===== src/rtl/cpu_branch_predictor_pkg.sv =====
// ---------------------------------------------------------------------------
// cpu_branch_predictor_pkg
// Shared constants for the fetch-stage branch predictor: the 2-bit
// saturating counter encodings, the default table size and the saturation
// ceiling of the statistics counters.
// ---------------------------------------------------------------------------
package cpu_branch_predictor_pkg;

  // Two-bit counter states; the MSB alone is the taken/not-taken prediction
  typedef enum logic [1:0] {
    CNT_SNT = 2'b00,
    CNT_WNT = 2'b01,
    CNT_WT  = 2'b10,
    CNT_ST  = 2'b11
  } sat_cnt_e;

  localparam int          DEFAULT_ENTRIES = 16;
  localparam logic [31:0] STAT_MAX        = 32'hFFFF_FFFF;

endpackage


===== src/rtl/cpu_branch_predictor_sat_counter2.sv =====
// ---------------------------------------------------------------------------
// cpu_sat_counter2
// Next-state function of a 2-bit saturating counter.
// Ports:
//   cnt  - current counter value
//   inc  - 1: count up (stick at strongly taken), 0: count down
//          (stick at strongly not-taken)
//   next - counter value after the step
// ---------------------------------------------------------------------------
module cpu_sat_counter2
  import cpu_branch_predictor_pkg::*;
(
  input  logic [1:0] cnt,
  input  logic       inc,
  output logic [1:0] next
);

  // Step up or down by one, clamping at the two end states
  always_comb begin
    next = cnt;
    if (inc) begin
      if (cnt != CNT_ST) next = cnt + 2'd1;
    end else begin
      if (cnt != CNT_SNT) next = cnt - 2'd1;
    end
  end

endmodule


===== src/rtl/cpu_branch_predictor.sv =====
// ---------------------------------------------------------------------------
// cpu_branch_predictor
// Direct-mapped branch predictor with a branch target per entry. Fetch looks
// up combinationally; execute trains one entry per cycle.
// Ports:
//   clk, rst          - clock, synchronous active-high reset
//   f_pc              - fetch PC to predict
//   f_pred_taken      - predicted taken for f_pc
//   f_pred_target     - predicted target (meaningful only when taken)
//   e_valid           - a resolved conditional branch is in execute
//   e_pc, e_taken,
//   e_target          - its PC, actual outcome and actual target
//   e_pred_taken      - the prediction that travelled with it
//   e_mispredict      - outcome differs from the carried prediction
//   mispredict_count,
//   branch_count      - saturating statistics
// ---------------------------------------------------------------------------
module cpu_branch_predictor
  import cpu_branch_predictor_pkg::*;
#(
  parameter int ENTRIES = DEFAULT_ENTRIES,
  parameter int XLEN    = 32
) (
  input  logic            clk,
  input  logic            rst,
  input  logic [XLEN-1:0] f_pc,
  output logic            f_pred_taken,
  output logic [XLEN-1:0] f_pred_target,
  input  logic            e_valid,
  input  logic [XLEN-1:0] e_pc,
  input  logic            e_taken,
  input  logic [XLEN-1:0] e_target,
  input  logic            e_pred_taken,
  output logic            e_mispredict,
  output logic [31:0]     mispredict_count,
  output logic [31:0]     branch_count
);

  localparam int IDX  = $clog2(ENTRIES);
  localparam int TAGW = XLEN - IDX - 2;

  logic            r_valid  [ENTRIES];
  logic [TAGW-1:0] r_tag    [ENTRIES];
  logic [XLEN-1:0] r_target [ENTRIES];
  logic [1:0]      r_cnt    [ENTRIES];
  logic [31:0]     r_branchCount;
  logic [31:0]     r_mispredictCount;

  logic [IDX-1:0]  w_fIdx;
  logic [TAGW-1:0] w_fTag;
  logic [IDX-1:0]  w_eIdx;
  logic [TAGW-1:0] w_eTag;
  logic            w_eHit;
  logic [1:0]      w_cntNext;
  logic            w_unused;

  // Instructions are word aligned, so the two low PC bits carry no information
  assign w_unused = ^{f_pc[1:0], e_pc[1:0]};

  assign w_fIdx = f_pc[IDX+1:2];
  assign w_fTag = f_pc[XLEN-1:IDX+2];
  assign w_eIdx = e_pc[IDX+1:2];
  assign w_eTag = e_pc[XLEN-1:IDX+2];

  // Fetch lookup reads registered state only, so an update in flight this
  // cycle is not visible until the next one
  always_comb begin
    f_pred_taken  = r_valid[w_fIdx] && (r_tag[w_fIdx] == w_fTag) && r_cnt[w_fIdx][1];
    f_pred_target = r_target[w_fIdx];
  end

  assign w_eHit       = r_valid[w_eIdx] && (r_tag[w_eIdx] == w_eTag);
  assign e_mispredict = e_valid && (e_taken != e_pred_taken);

  cpu_sat_counter2 u_satCounter (
    .cnt  (r_cnt[w_eIdx]),
    .inc  (e_taken),
    .next (w_cntNext)
  );

  // Valid bits and counters: reset wins over training; a miss allocates only
  // when the branch was actually taken
  always_ff @(posedge clk) begin
    if (rst) begin
      for (int i = 0; i < ENTRIES; i++) begin
        r_valid[i] <= 1'b0;
        r_cnt[i]   <= CNT_WNT;
      end
    end else if (e_valid) begin
      if (w_eHit) begin
        r_cnt[w_eIdx] <= w_cntNext;
      end else if (e_taken) begin
        r_valid[w_eIdx] <= 1'b1;
        r_cnt[w_eIdx]   <= CNT_WT;
      end
    end
  end

  // Tags and targets are never reset; they are only meaningful behind a
  // valid bit. A taken branch refreshes the target on hit or allocation.
  always_ff @(posedge clk) begin
    if (!rst && e_valid && e_taken) begin
      r_target[w_eIdx] <= e_target;
      if (!w_eHit) r_tag[w_eIdx] <= w_eTag;
    end
  end

  // Statistics counters stick at all-ones rather than wrapping
  always_ff @(posedge clk) begin
    if (rst) begin
      r_branchCount     <= '0;
      r_mispredictCount <= '0;
    end else if (e_valid) begin
      if (r_branchCount != STAT_MAX) r_branchCount <= r_branchCount + 32'd1;
      if (e_mispredict && (r_mispredictCount != STAT_MAX))
        r_mispredictCount <= r_mispredictCount + 32'd1;
    end
  end

  assign branch_count     = r_branchCount;
  assign mispredict_count = r_mispredictCount;

endmodule


===== config.mk =====
export PLATFORM = asap7
export DESIGN_NAME = cpu_branch_predictor
export DESIGN_NICKNAME = d
export VERILOG_FILES = /design/src/rtl/cpu_branch_predictor_pkg.sv /design/src/rtl/cpu_branch_predictor_sat_counter2.sv /design/src/rtl/cpu_branch_predictor.sv
export SDC_FILE = /design/constraint.sdc
export NUM_CORES = 1
export LEC_CHECK = 0
export BUFFER_PORTS_ARGS = -buffer_cell BUFx2_ASAP7_75t_R
export CAP_MARGIN = 20
export CORE_ASPECT_RATIO = 0.7
export CORE_MARGIN = 1.5
export CORE_UTILIZATION = 55
export CORNER = BC
export DETAILED_ROUTE_END_ITERATION = 10
export GPL_TIMING_DRIVEN = 0
export PLACE_DENSITY = 0.72
export SLEW_MARGIN = 20
export SYNTH_ARGS = -nofsm -noshare
export SYNTH_HDL_FRONTEND = slang
export SYNTH_SLANG_ARGS = --single-unit
export TNS_END_PERCENT = 30

===== constraint.sdc =====
# times in ps, capacitances in fF
create_clock -name clk -period 413 [get_ports clk]
set_input_delay 20.65 -clock clk [delete_from_list [all_inputs] [get_ports clk]]
set_output_delay 20.65 -clock clk [all_outputs]
set_load 1 [all_outputs]

==> results of run 1 <==
-- worst max path at each step --
stage	slack, ps	to	cells past startpoint	startpoint
finish	-2	f_pred_target[3]	12	f_pc[2]
global route	5	f_pred_target[3]	12	f_pc[2]
CTS	8	f_pred_target[3]	12	f_pc[2]
global placement	-35	r_tag[10][23]	15	e_pc[2]
floorplan	82	r_tag[2][13]	14	e_pc[3]
detailed placement	-33	r_tag[10][24]	15	e_pc[2]
-- logic make-up after synthesis --
family	after synthesis	share of synthesized area
AND/OR/NAND/NOR	2384	0.259
AO/OA/AOI/OAI	2169	0.270
buffers and inverters	1309	0.0945
flip-flops	1040	0.368
XOR/XNOR	39	0.00760
adder cells (fa/ha/maj)	2	0.000319
-- power by group through the flow --
stage	Clock, W	Combinational (W)	Sequential, W
floorplan	0	0.00219	0.00532
global placement	0	0.00258	0.00535
detailed placement	0	0.00260	0.00536
CTS	0.00356	0.00269	0.00524
global route	0.00366	0.00282	0.00526
finish	0.00360	0.00277	0.00523
-- cells in the final DEF, fill, tap and decap left out, drive strengths merged, types with 2 or more instances in the layout --
cell type  instances
OA33               4
NOR2             591
OA21             242
AO22              22
AND2              38
AND3             504
NAND3              4
OR2               94
DFFHQN          1040
OAI21            114
BUF             1167
INV              678
AO221              2
NAND2            713
XNOR2             38
OA22              10
AOI21            109
OAI22              5
CKINVDC            4
MAJ                2
OA222              2
AND4              46
OR4               61
AO31               5
OA211            610
NOR3              10
AOI22             16
OA31               4
OR3              292
OR5                9
AND5              22
AO21            1020
-- registers in the layout, indices dropped and copies added (netlist names) --
name,count
r_target,512
r_tag,416
branch_count,32
mispredict_count,32
r_cnt,32
r_valid,16
-- worst max-delay path: cells and delay by family --
kind / cells / cell delay (ps)
buffers and inverters: 7 / 240
AND/OR/NAND/NOR: 3 / 54
AO/OA/AOI/OAI: 2 / 49
-- stage by stage --
step / cells / hold slack, ps / TNS, ps / power [W] / utilization
global route: 7781 / 7.79 / 0 / 0.0117 / 0.603
detailed placement: 7423 / 37.8 / -4835 / 0.00796 / 0.569
floorplan: 6943 / 24.2 / 0 / 0.00750 / -
global placement: 7423 / 37.5 / -5071 / 0.00794 / 0.569
finish: 7781 / 8.34 / -2.06 / 0.0116 / 0.603
CTS: 7782 / 0.0362 / 0 / 0.0115 / 0.603
-- cells in the mapped netlist (all sizes together) --
cell type / instances
MAJ: 2
AOI21: 109
OR2: 94
AO33: 1
AND3: 504
AND4: 46
OR3: 292
AO221: 2
AO31: 5
DFFHQN: 1040
OA31: 4
AOI211: 1
OA21: 242
OA222: 2
XNOR2: 38
NOR3: 10
OA33: 4
BUF: 645
XOR2: 1
AND2: 38
OR5: 9
OAI21: 114
NOR2: 591
NAND2: 713
AOI22: 16
AO22: 22
INV: 664
OR4: 61
OAI22: 5
AND5: 22
OA211: 610
NAND3: 4
OA22: 10
AO211: 1
AO21: 1020
AOI221: 1
-- routing by layer --
layer,routed length (um),part of all wire,global-route usage
M5,1360,0.042,0.0468
M4,8570,0.26,0.190
M3,12400,0.38,0.344
M6,503,0.015,0.00422
M7,2,0.000061,0
M2,9770,0.30,0.475
-- timing repair --
action / in CTS / in global routing
pin swaps: 0 / 0
cloned: 0 / 0
endpoints found under the hold margin: 829 / 0
hold buffers: 264 / 0
setup endpoints to repair: 32 / 6
setup buffers: 0 / 0
gates resized for setup: 3 / 1
-- cell type report --
cell class / instances / area share
Tap cell: 298 / 0.00970
Clock inverter: 18 / 0.00311
Multi-Input combinational cell: 4594 / 0.494
Clock buffer: 78 / 0.0318
Inverter: 664 / 0.0324
Buffer: 643 / 0.0543
Timing Repair Buffer: 446 / 0.0363
Sequential cell: 1040 / 0.339
==> reports/results.tsv, run 1 <==
metric	value	unit
Final period util	1.00	
R2R setup slack	21	ps
worst-path cell with the longest stage delay	BUFx3	
Root Buffer	BUFx16f	
gr ovfl total	0	
Tmin final	415	ps
core region area	1490	um2
final setup fails	1	
leading post-synthesis cells by cell area	DFFHQNx1 (37%), AO21x1 (11%), OA211x2 (8.6%)	
FF-to-FF End	r_tag[10][20]	
DP Area	845	um2
Reg clk slew, reported paths	16	ps
Clk network pwr share	0.310	
post-synth top area share	0.368	
IO Count	199	
YS warnings	1	
Reg2Reg Depth	12	
Synthesized Nets	7044	
IO buf count	182	
Internal	0.00830	W
routed wire length	32.6	mm
hold wc startpoint	e_pc[27]	
final hold violation count	0	
vias in the first global route	60100	
Clk Latency, worst-skew pair	86	ps
die height	35.4	um
DRC viols	0	
Required @ worst endpoint	392	ps
WP data arrival	394	ps
worst slack, placed	-32.9	ps
first-pass GRT wire length	43.1	mm
dpl hpwl	24.1	mm
total leakage power	585	nW
Seq/Total Area, Yosys	0.368	
peak supply drop	6.23	mV
Mapped Cells	6943	
PD cells	13000	nW/um2
end of the worst hold path	r_tag[10][21]	
n_diodes	0	
RSZ-0062 raised after global routing	no	
Clock Skew	13.6	ps
register cell area after layout	303	um2
Syn Area/Cell	0.119	um2
hold depth	5	
Max Transition Viols Final	0	
Flop pwr share	0.451	
Routed Antenna Nets	0	
CTS tree	done	
layout cell share with drive strength beyond 1	0.301	
Avg WL per Cell	4.19	um
element type at the critical path end	output port	
final-layout fill cell count	8104	
CP Cell Sequence	BUFx2 > BUFx2 > BUFx2 > BUFx3 > BUFx2 > BUFx2 > NAND2x1 > OA211x2 > OR3x1 > AND3x1 > AO21x1 > BUFx2	
total CTS buffers	51	
Worst Path Max Fanout	19	
Slew @ Worst Pin	94.1	ps
Initial Util	0.554	
Routability Congestion	0.821	
leading area contributor after synthesis	DFFHQNx1	
fin worst setup slack	-2.06	ps
DR vias	75400	
Comb power frac	0.239	
Critical R2R Launch	r_tag[11][24]	
pin count of the biggest net entering global routing	28	
Multi-input gate area	442	um2
Tightest Hold Check Type	in2reg	
headroom to the max-slew limit	0.706	
Site Rows	119	
Iter 0 DRT Violations	2381	
TritonRoute pass-1 iters	6	
All-Layer GR Usage	0.212	
nets	7541	
maxcap violations	0	
final instance area	896	um2
most frequent CP cell	BUFx2	
FMAX	2.41	GHz
Max Buffers Root-to-Sink	3	
sw frac	0.284	
P_sw	0.00330	W
Die Wd	49.2	um
Die ar.	1740	um2
vias per cell	9.69	
status	complete, but fails checks	
clk sink count	1040	
count of different cell masters after synthesis	44	
slowest stage delay, CP	48	ps
startpoint types	input port	
WS Path Type	in2out	
Area Growth Syn to Fin	8.79	%
H-Tree Depth	2	
Netlist Area Pre-Place	823	um2
Yosys reg bits	1040	
violated checks	negative setup slack	
Power figures use the tool's default switching activity.
==> run 2: changes to the inputs <==
CORE_MARGIN = 1   (was 1.5)
==> run 2 against run 1 <==
Compared with the run above:
- the flow still finishes with violations (negative setup slack)
- maximum frequency is 0.70% lower
- critical endpoint is now f_pred_target[31]
- sequential power about the same
- design area barely moved
==> reports/results.tsv, run 2 (synthesis results as in run 1) <==
metric	value	unit
Tightest Hold Check Type	in2reg	
Slew @ Worst Pin	97.9	ps
maxcap violations	0	
Largest delay share family, worst path	buffers and inverters	
fin worst setup slack	-4.99	ps
Buf+Inv Stages, Crit Path	8	
TritonRoute pass-1 iters	7	
Reg clk slew, reported paths	19	ps
All-Layer GR Usage	0.224	
CTS tree	done	
die height	34.4	um
layout cell share with drive strength beyond 1	0.301	
Tmin final	418	ps
final hold violation count	0	
DRC viols	0	
clk sink count	1040	
Avg WL per Cell	4.20	um
Worst Path Max Fanout	10	
first-pass GRT wire length	43.2	mm
Reg with most FFs	r_target	
H-Tree Depth	2	
Clk Latency, worst-skew pair	86	ps
peak supply drop	6.05	mV
routed wire length	32.7	mm
Max Transition Viols Final	0	
startpoint types	input port	
Final period util	1.01	
final setup fails	8	
nets	7538	
postcts setup bufs	0	
vias per cell	9.74	
Routability Congestion	0.819	
most frequent CP cell	BUFx2	
gr ovfl total	0	
PD cells	13000	nW/um2
violated checks	negative setup slack	
Required @ worst endpoint	392	ps
vias in the first global route	60500	
max FFs per register	512	
Area Growth Syn to Fin	8.85	%
WP data arrival	397	ps
total leakage power	586	nW
core region area	1480	um2
Die ar.	1660	um2
FMAX	2.39	GHz
Die Wd	48.2	um
total CTS buffers	51	
DR vias	75700	
commonest cells after routing, fill and taps aside	DFFHQNx1 (1,040), AO21x1 (1,020), BUFx2 (1,013), NAND2x1 (697), INVx1 (663)	
worst-path cell with the longest stage delay	BUFx2	
WHS	7.44	ps
headroom to the max-slew limit	0.694	
WS Path Type	in2out	
dpl hpwl	24.0	mm
Initial Util	0.555	
element type at the critical path end	output port	
slowest stage delay, CP	40	ps
CP Cell Sequence	BUFx2 > BUFx2 > BUFx3 > BUFx4f > BUFx3 > BUFx2 > BUFx2 > OA211x2 > AO21x1 > OA21x2 > AO21x1 > BUFx2	
IO Count	199	
Max Buffers Root-to-Sink	3	
Clock Skew	14.7	ps
IO buf count	182	
leading cell type in the layout, fill and taps excluded	DFFHQNx1	
Root Buffer	BUFx16f	
final-layout fill cell count	8156	
RSZ-0062 raised after global routing	no	
worst slack, placed	-39.4	ps
Iter 0 DRT Violations	2687	
Largest regs	r_target (512), r_tag (416)	
Site Rows	119	
Routed Antenna Nets	0	
pin count of the biggest net entering global routing	29	
n_diodes	0	
status	complete, but fails checks	
## run 2: cell types whose count changed in the layout (fill, tap and decap cells not counted), moves of 2 or more
cell,previous run,this run
INVx8,0,3
INVx5,1,4
CKINVDCx12,2,0
INVx3,10,8
BUFx24,55,58
BUFx3,52,57
BUFx4f,17,14
BUFx2,1023,1013
## run 2: area by class of cell
class / count / area (um2) / area share
Sequential cell: 1040 / 303 / 0.338
Timing Repair Buffer: 442 / 32.2 / 0.0360
Multi-Input combinational cell: 4594 / 442 / 0.494
Buffer: 644 / 48.9 / 0.0545
Clock buffer: 77 / 29.5 / 0.0329
Tap cell: 298 / 8.69 / 0.00970
Clock inverter: 19 / 2.33 / 0.00260
Inverter: 664 / 29.1 / 0.0324
## run 2: timing repair
action | 4_1_cts | 5_1_grt
gates resized for setup | 5 | 6
pin swaps | 0 | 0
endpoints found under the hold margin | 814 | 0
setup endpoints to repair | 32 | 11
hold buffers | 260 | 0
## run 2: report_power, final
group / total, W / internal, W / switching, W / leakage (nW)
sequential: 0.00523 / 0.00477 / 0.000467 / 155
clock: 0.00367 / 0.00219 / 0.00149 / 31.9
combinational: 0.00277 / 0.00143 / 0.00134 / 399
## run 2: worst paths after layout
path | from | end | slack (ps) | cells after the start
setup reg to reg | r_tag[11][24] | r_tag[5][22] | 27 | 12
hold reg to reg | r_valid[13] | r_valid[13] | 38 | 1
setup / recovery | f_pc[2] | f_pred_target[31] | -5 | 12
hold / removal | e_pc[29] | r_tag[10][23] | 7 | 5
## run 2: worst min-delay path: cells and delay by family
| kind | cells | cell delay (ps) |
|---|---|---|
| buf+inv | 4 | 60 |
| compound gates | 1 | 20 |
## run 2: per-layer routing
layer	routed length, um	GRT usage	up-vias
M1	-	-	24500
M2	9900	0.509	39200
M3	12300	0.363	9830
M4	8520	0.197	1756
M5	1470	0.0517	430
M6	471	0.00376	6
M7	1	0	-
## run 2: through the flow
stage | TNS [ps] | utilization | power (W) | instances | area, um2
CTS | 0 | 0.604 | 0.0116 | 7779 | 896
detailed placement | -7962 | 0.570 | 0.00796 | 7423 | 845
global route | 0 | 0.604 | 0.0118 | 7778 | 896
finish | -20.1 | 0.604 | 0.0117 | 7778 | 896
global placement | -7645 | 0.570 | 0.00793 | 7423 | 845
floorplan | 0 | - | 0.00750 | 6943 | 823
==> run 3: changes to the inputs <==
PLACE_DENSITY = 0.7   (was 0.72)
==> run 3 against run 2 <==
Compared with the run above:
- the run still ends with negative setup slack unresolved
- clock skew is 1.2 ps higher
- clock-buffer cell count increased by 2
- sequential share of layout area rose by 0.10 points
- first-iteration DRC count decreased by 15%
- combinational power about the same
- register-to-register slack worse by 9 ps
- via count down 1.2%
- largest power group unchanged
==> reports/results.tsv, run 3 (synthesis results as in run 1) <==
metric	value	unit
total CTS buffers	51	
dpl hpwl	24.4	mm
Clk network pwr share	0.300	
worst slack, placed	-29.2	ps
routed wire length	33.0	mm
RSZ-0062 raised after global routing	no	
Root Buffer	BUFx16f	
startpoint types	input port	
n_diodes	0	
element type at the critical path end	output port	
Critical R2R Launch	r_tag[14][2]	
commonest cells after routing, fill and taps aside	DFFHQNx1 (1,040), BUFx2 (1,029), AO21x1 (1,020), NAND2x1 (697), INVx1 (663)	
IO Count	199	
core region area	1480	um2
Max Transition Viols Final	0	
postcts setup bufs	0	
Routed Antenna Nets	0	
headroom to the max-slew limit	0.709	
Clock Skew	15.9	ps
Initial Util	0.555	
most frequent CP cell	BUFx2	
Final Power	0.0114	W
nets	7541	
Max Buffers Root-to-Sink	3	
vias in the first global route	59900	
TritonRoute pass-1 iters	5	
Largest delay share family, worst path	buffers and inverters	
final setup fails	1	
Avg WL per Cell	4.25	um
Routability Congestion	0.818	
WS Path Type	in2out	
Tightest Hold Check Type	in2reg	
final instance area	894	um2
fin worst setup slack	-0.730	ps
P_sw	0.00327	W
Final period util	1.00	
gr ovfl total	0	
Area Growth Syn to Fin	8.53	%
All-Layer GR Usage	0.226	
total leakage power	583	nW
Reg2Reg Depth	12	
FMAX	2.42	GHz
final hold violation count	0	
sw frac	0.285	
die height	34.4	um
vias per cell	9.62	
DP Area	845	um2
violated checks	negative setup slack	
R2R setup slack	19	ps
Internal	0.00818	W
Largest regs	r_target (512), r_tag (416)	
Worst Path Max Fanout	19	
peak supply drop	5.66	mV
maxcap violations	0	
end of the worst hold path	r_tag[11][18]	
crit path from	f_pc[2]	
WP data arrival	393	ps
status	complete, but fails checks	
Die Wd	48.2	um
Tmin final	414	ps
DR vias	74800	
Comb power frac	0.243	
first-pass GRT wire length	43.2	mm
clk sink count	1040	
leading cell type in the layout, fill and taps excluded	DFFHQNx1	
Slew @ Worst Pin	93.1	ps
slowest stage delay, CP	37	ps
Reg with most FFs	r_target	
H-Tree Depth	2	
max FFs per register	512	
Clk Latency, worst-skew pair	86	ps
hold depth	6	
hold wc startpoint	e_pc[24]	
Required @ worst endpoint	392	ps
Site Rows	119	
PD cells	12800	nW/um2
CP Cell Sequence	BUFx2 > BUFx2 > BUFx2 > BUFx6f > OA211x2 > AO21x1 > OA211x2 > AO21x1 > AOI22x1 > AND4x1 > AND4x1 > AND5x1 > BUFx2	
IO buf count	182	
Iter 0 DRT Violations	2295	
CTS tree	done	
FF-to-FF End	r_tag[5][22]	
worst-path cell with the longest stage delay	BUFx2	
Reg clk slew, reported paths	21	ps
Buf+Inv Stages, Crit Path	5	
pin count of the biggest net entering global routing	28	
Flop pwr share	0.457	
layout cell share with drive strength beyond 1	0.301	
DRC viols	0	
Die ar.	1660	um2
[run 3: cell types whose count changed in the layout (fill, tap and decap cells not counted), moves of 2 or more]
cell | previous run | this run
BUFx24 | 58 | 50
CKINVDCx12 | 0 | 2
INVx8 | 3 | 0
BUFx2 | 1013 | 1029
BUFx4f | 14 | 17
INVx5 | 4 | 1
BUFx3 | 57 | 49
[run 3: tightest hold or removal path, cell delays in order]
cell and delay [ps]:
BUFx2 10, BUFx2 12, BUFx2 13, INVx1 15, AND3x1 22, AOI21x1 6
[run 3: metrics by stage]
step	util	TNS, ps	std cells	hold WS (ps)
floorplan	-	0	6943	24.2
global placement	0.570	-3015	7423	37.2
detailed placement	0.570	-2738	7423	37.3
CTS	0.602	0	7778	0.0152
global route	0.602	0	7777	3.51
finish	0.602	-0.730	7777	6.15
[run 3: area by class of cell]
| type | instances | area (um2) |
|---|---|---|
| plain buffers | 643 | 48.8 |
| clock buffers | 79 | 27.0 |
| clock inverters | 13 | 2.00 |
| fillers | 8229 | 590 |
| inverters | 664 | 29.1 |
| multi-input cells | 4594 | 442 |
| flip-flops and latches | 1040 | 303 |
| well taps | 298 | 8.69 |
| repair buffers | 446 | 32.5 |
[run 3: layer usage]
metal / wire length (um) / part of all wire / GRT usage / up-vias
M7: 62 / 0.0019 / 0.00366 / -
M6: 712 / 0.022 / 0.0307 / 34
M5: 1390 / 0.042 / 0.0546 / 413
M4: 8560 / 0.26 / 0.206 / 1612
M3: 12300 / 0.37 / 0.357 / 9379
M2: 9990 / 0.30 / 0.499 / 38800
M1: - / - / - / 24500
[run 3: worst max-delay path by stage]
stage	to	slack (ps)	cells past startpoint
global placement	f_pred_target[6]	-31	13
global route	f_pred_taken	6	13
floorplan	r_tag[2][13]	82	14
CTS	f_pred_target[3]	0.6	12
detailed placement	f_pred_target[6]	-29	13
finish	f_pred_taken	-0.7	13
[run 3: repair_timing]
action / in CTS / in global routing
gates resized for setup: 2 / 5
endpoints found under the hold margin: 803 / 0
setup endpoints to repair: 32 / 15
hold buffers: 264 / 0
[run 3: power by group through the flow]
stage	Sequential [W]	Combinational [W]	Clock, W
5_1_grt	0.00526	0.00282	0.00349
4_1_cts	0.00524	0.00269	0.00339
2_1_floorplan	0.00532	0.00219	0
3_5_place_dp	0.00536	0.00261	0
3_3_place_gp	0.00535	0.00259	0
6_report	0.00523	0.00278	0.00343
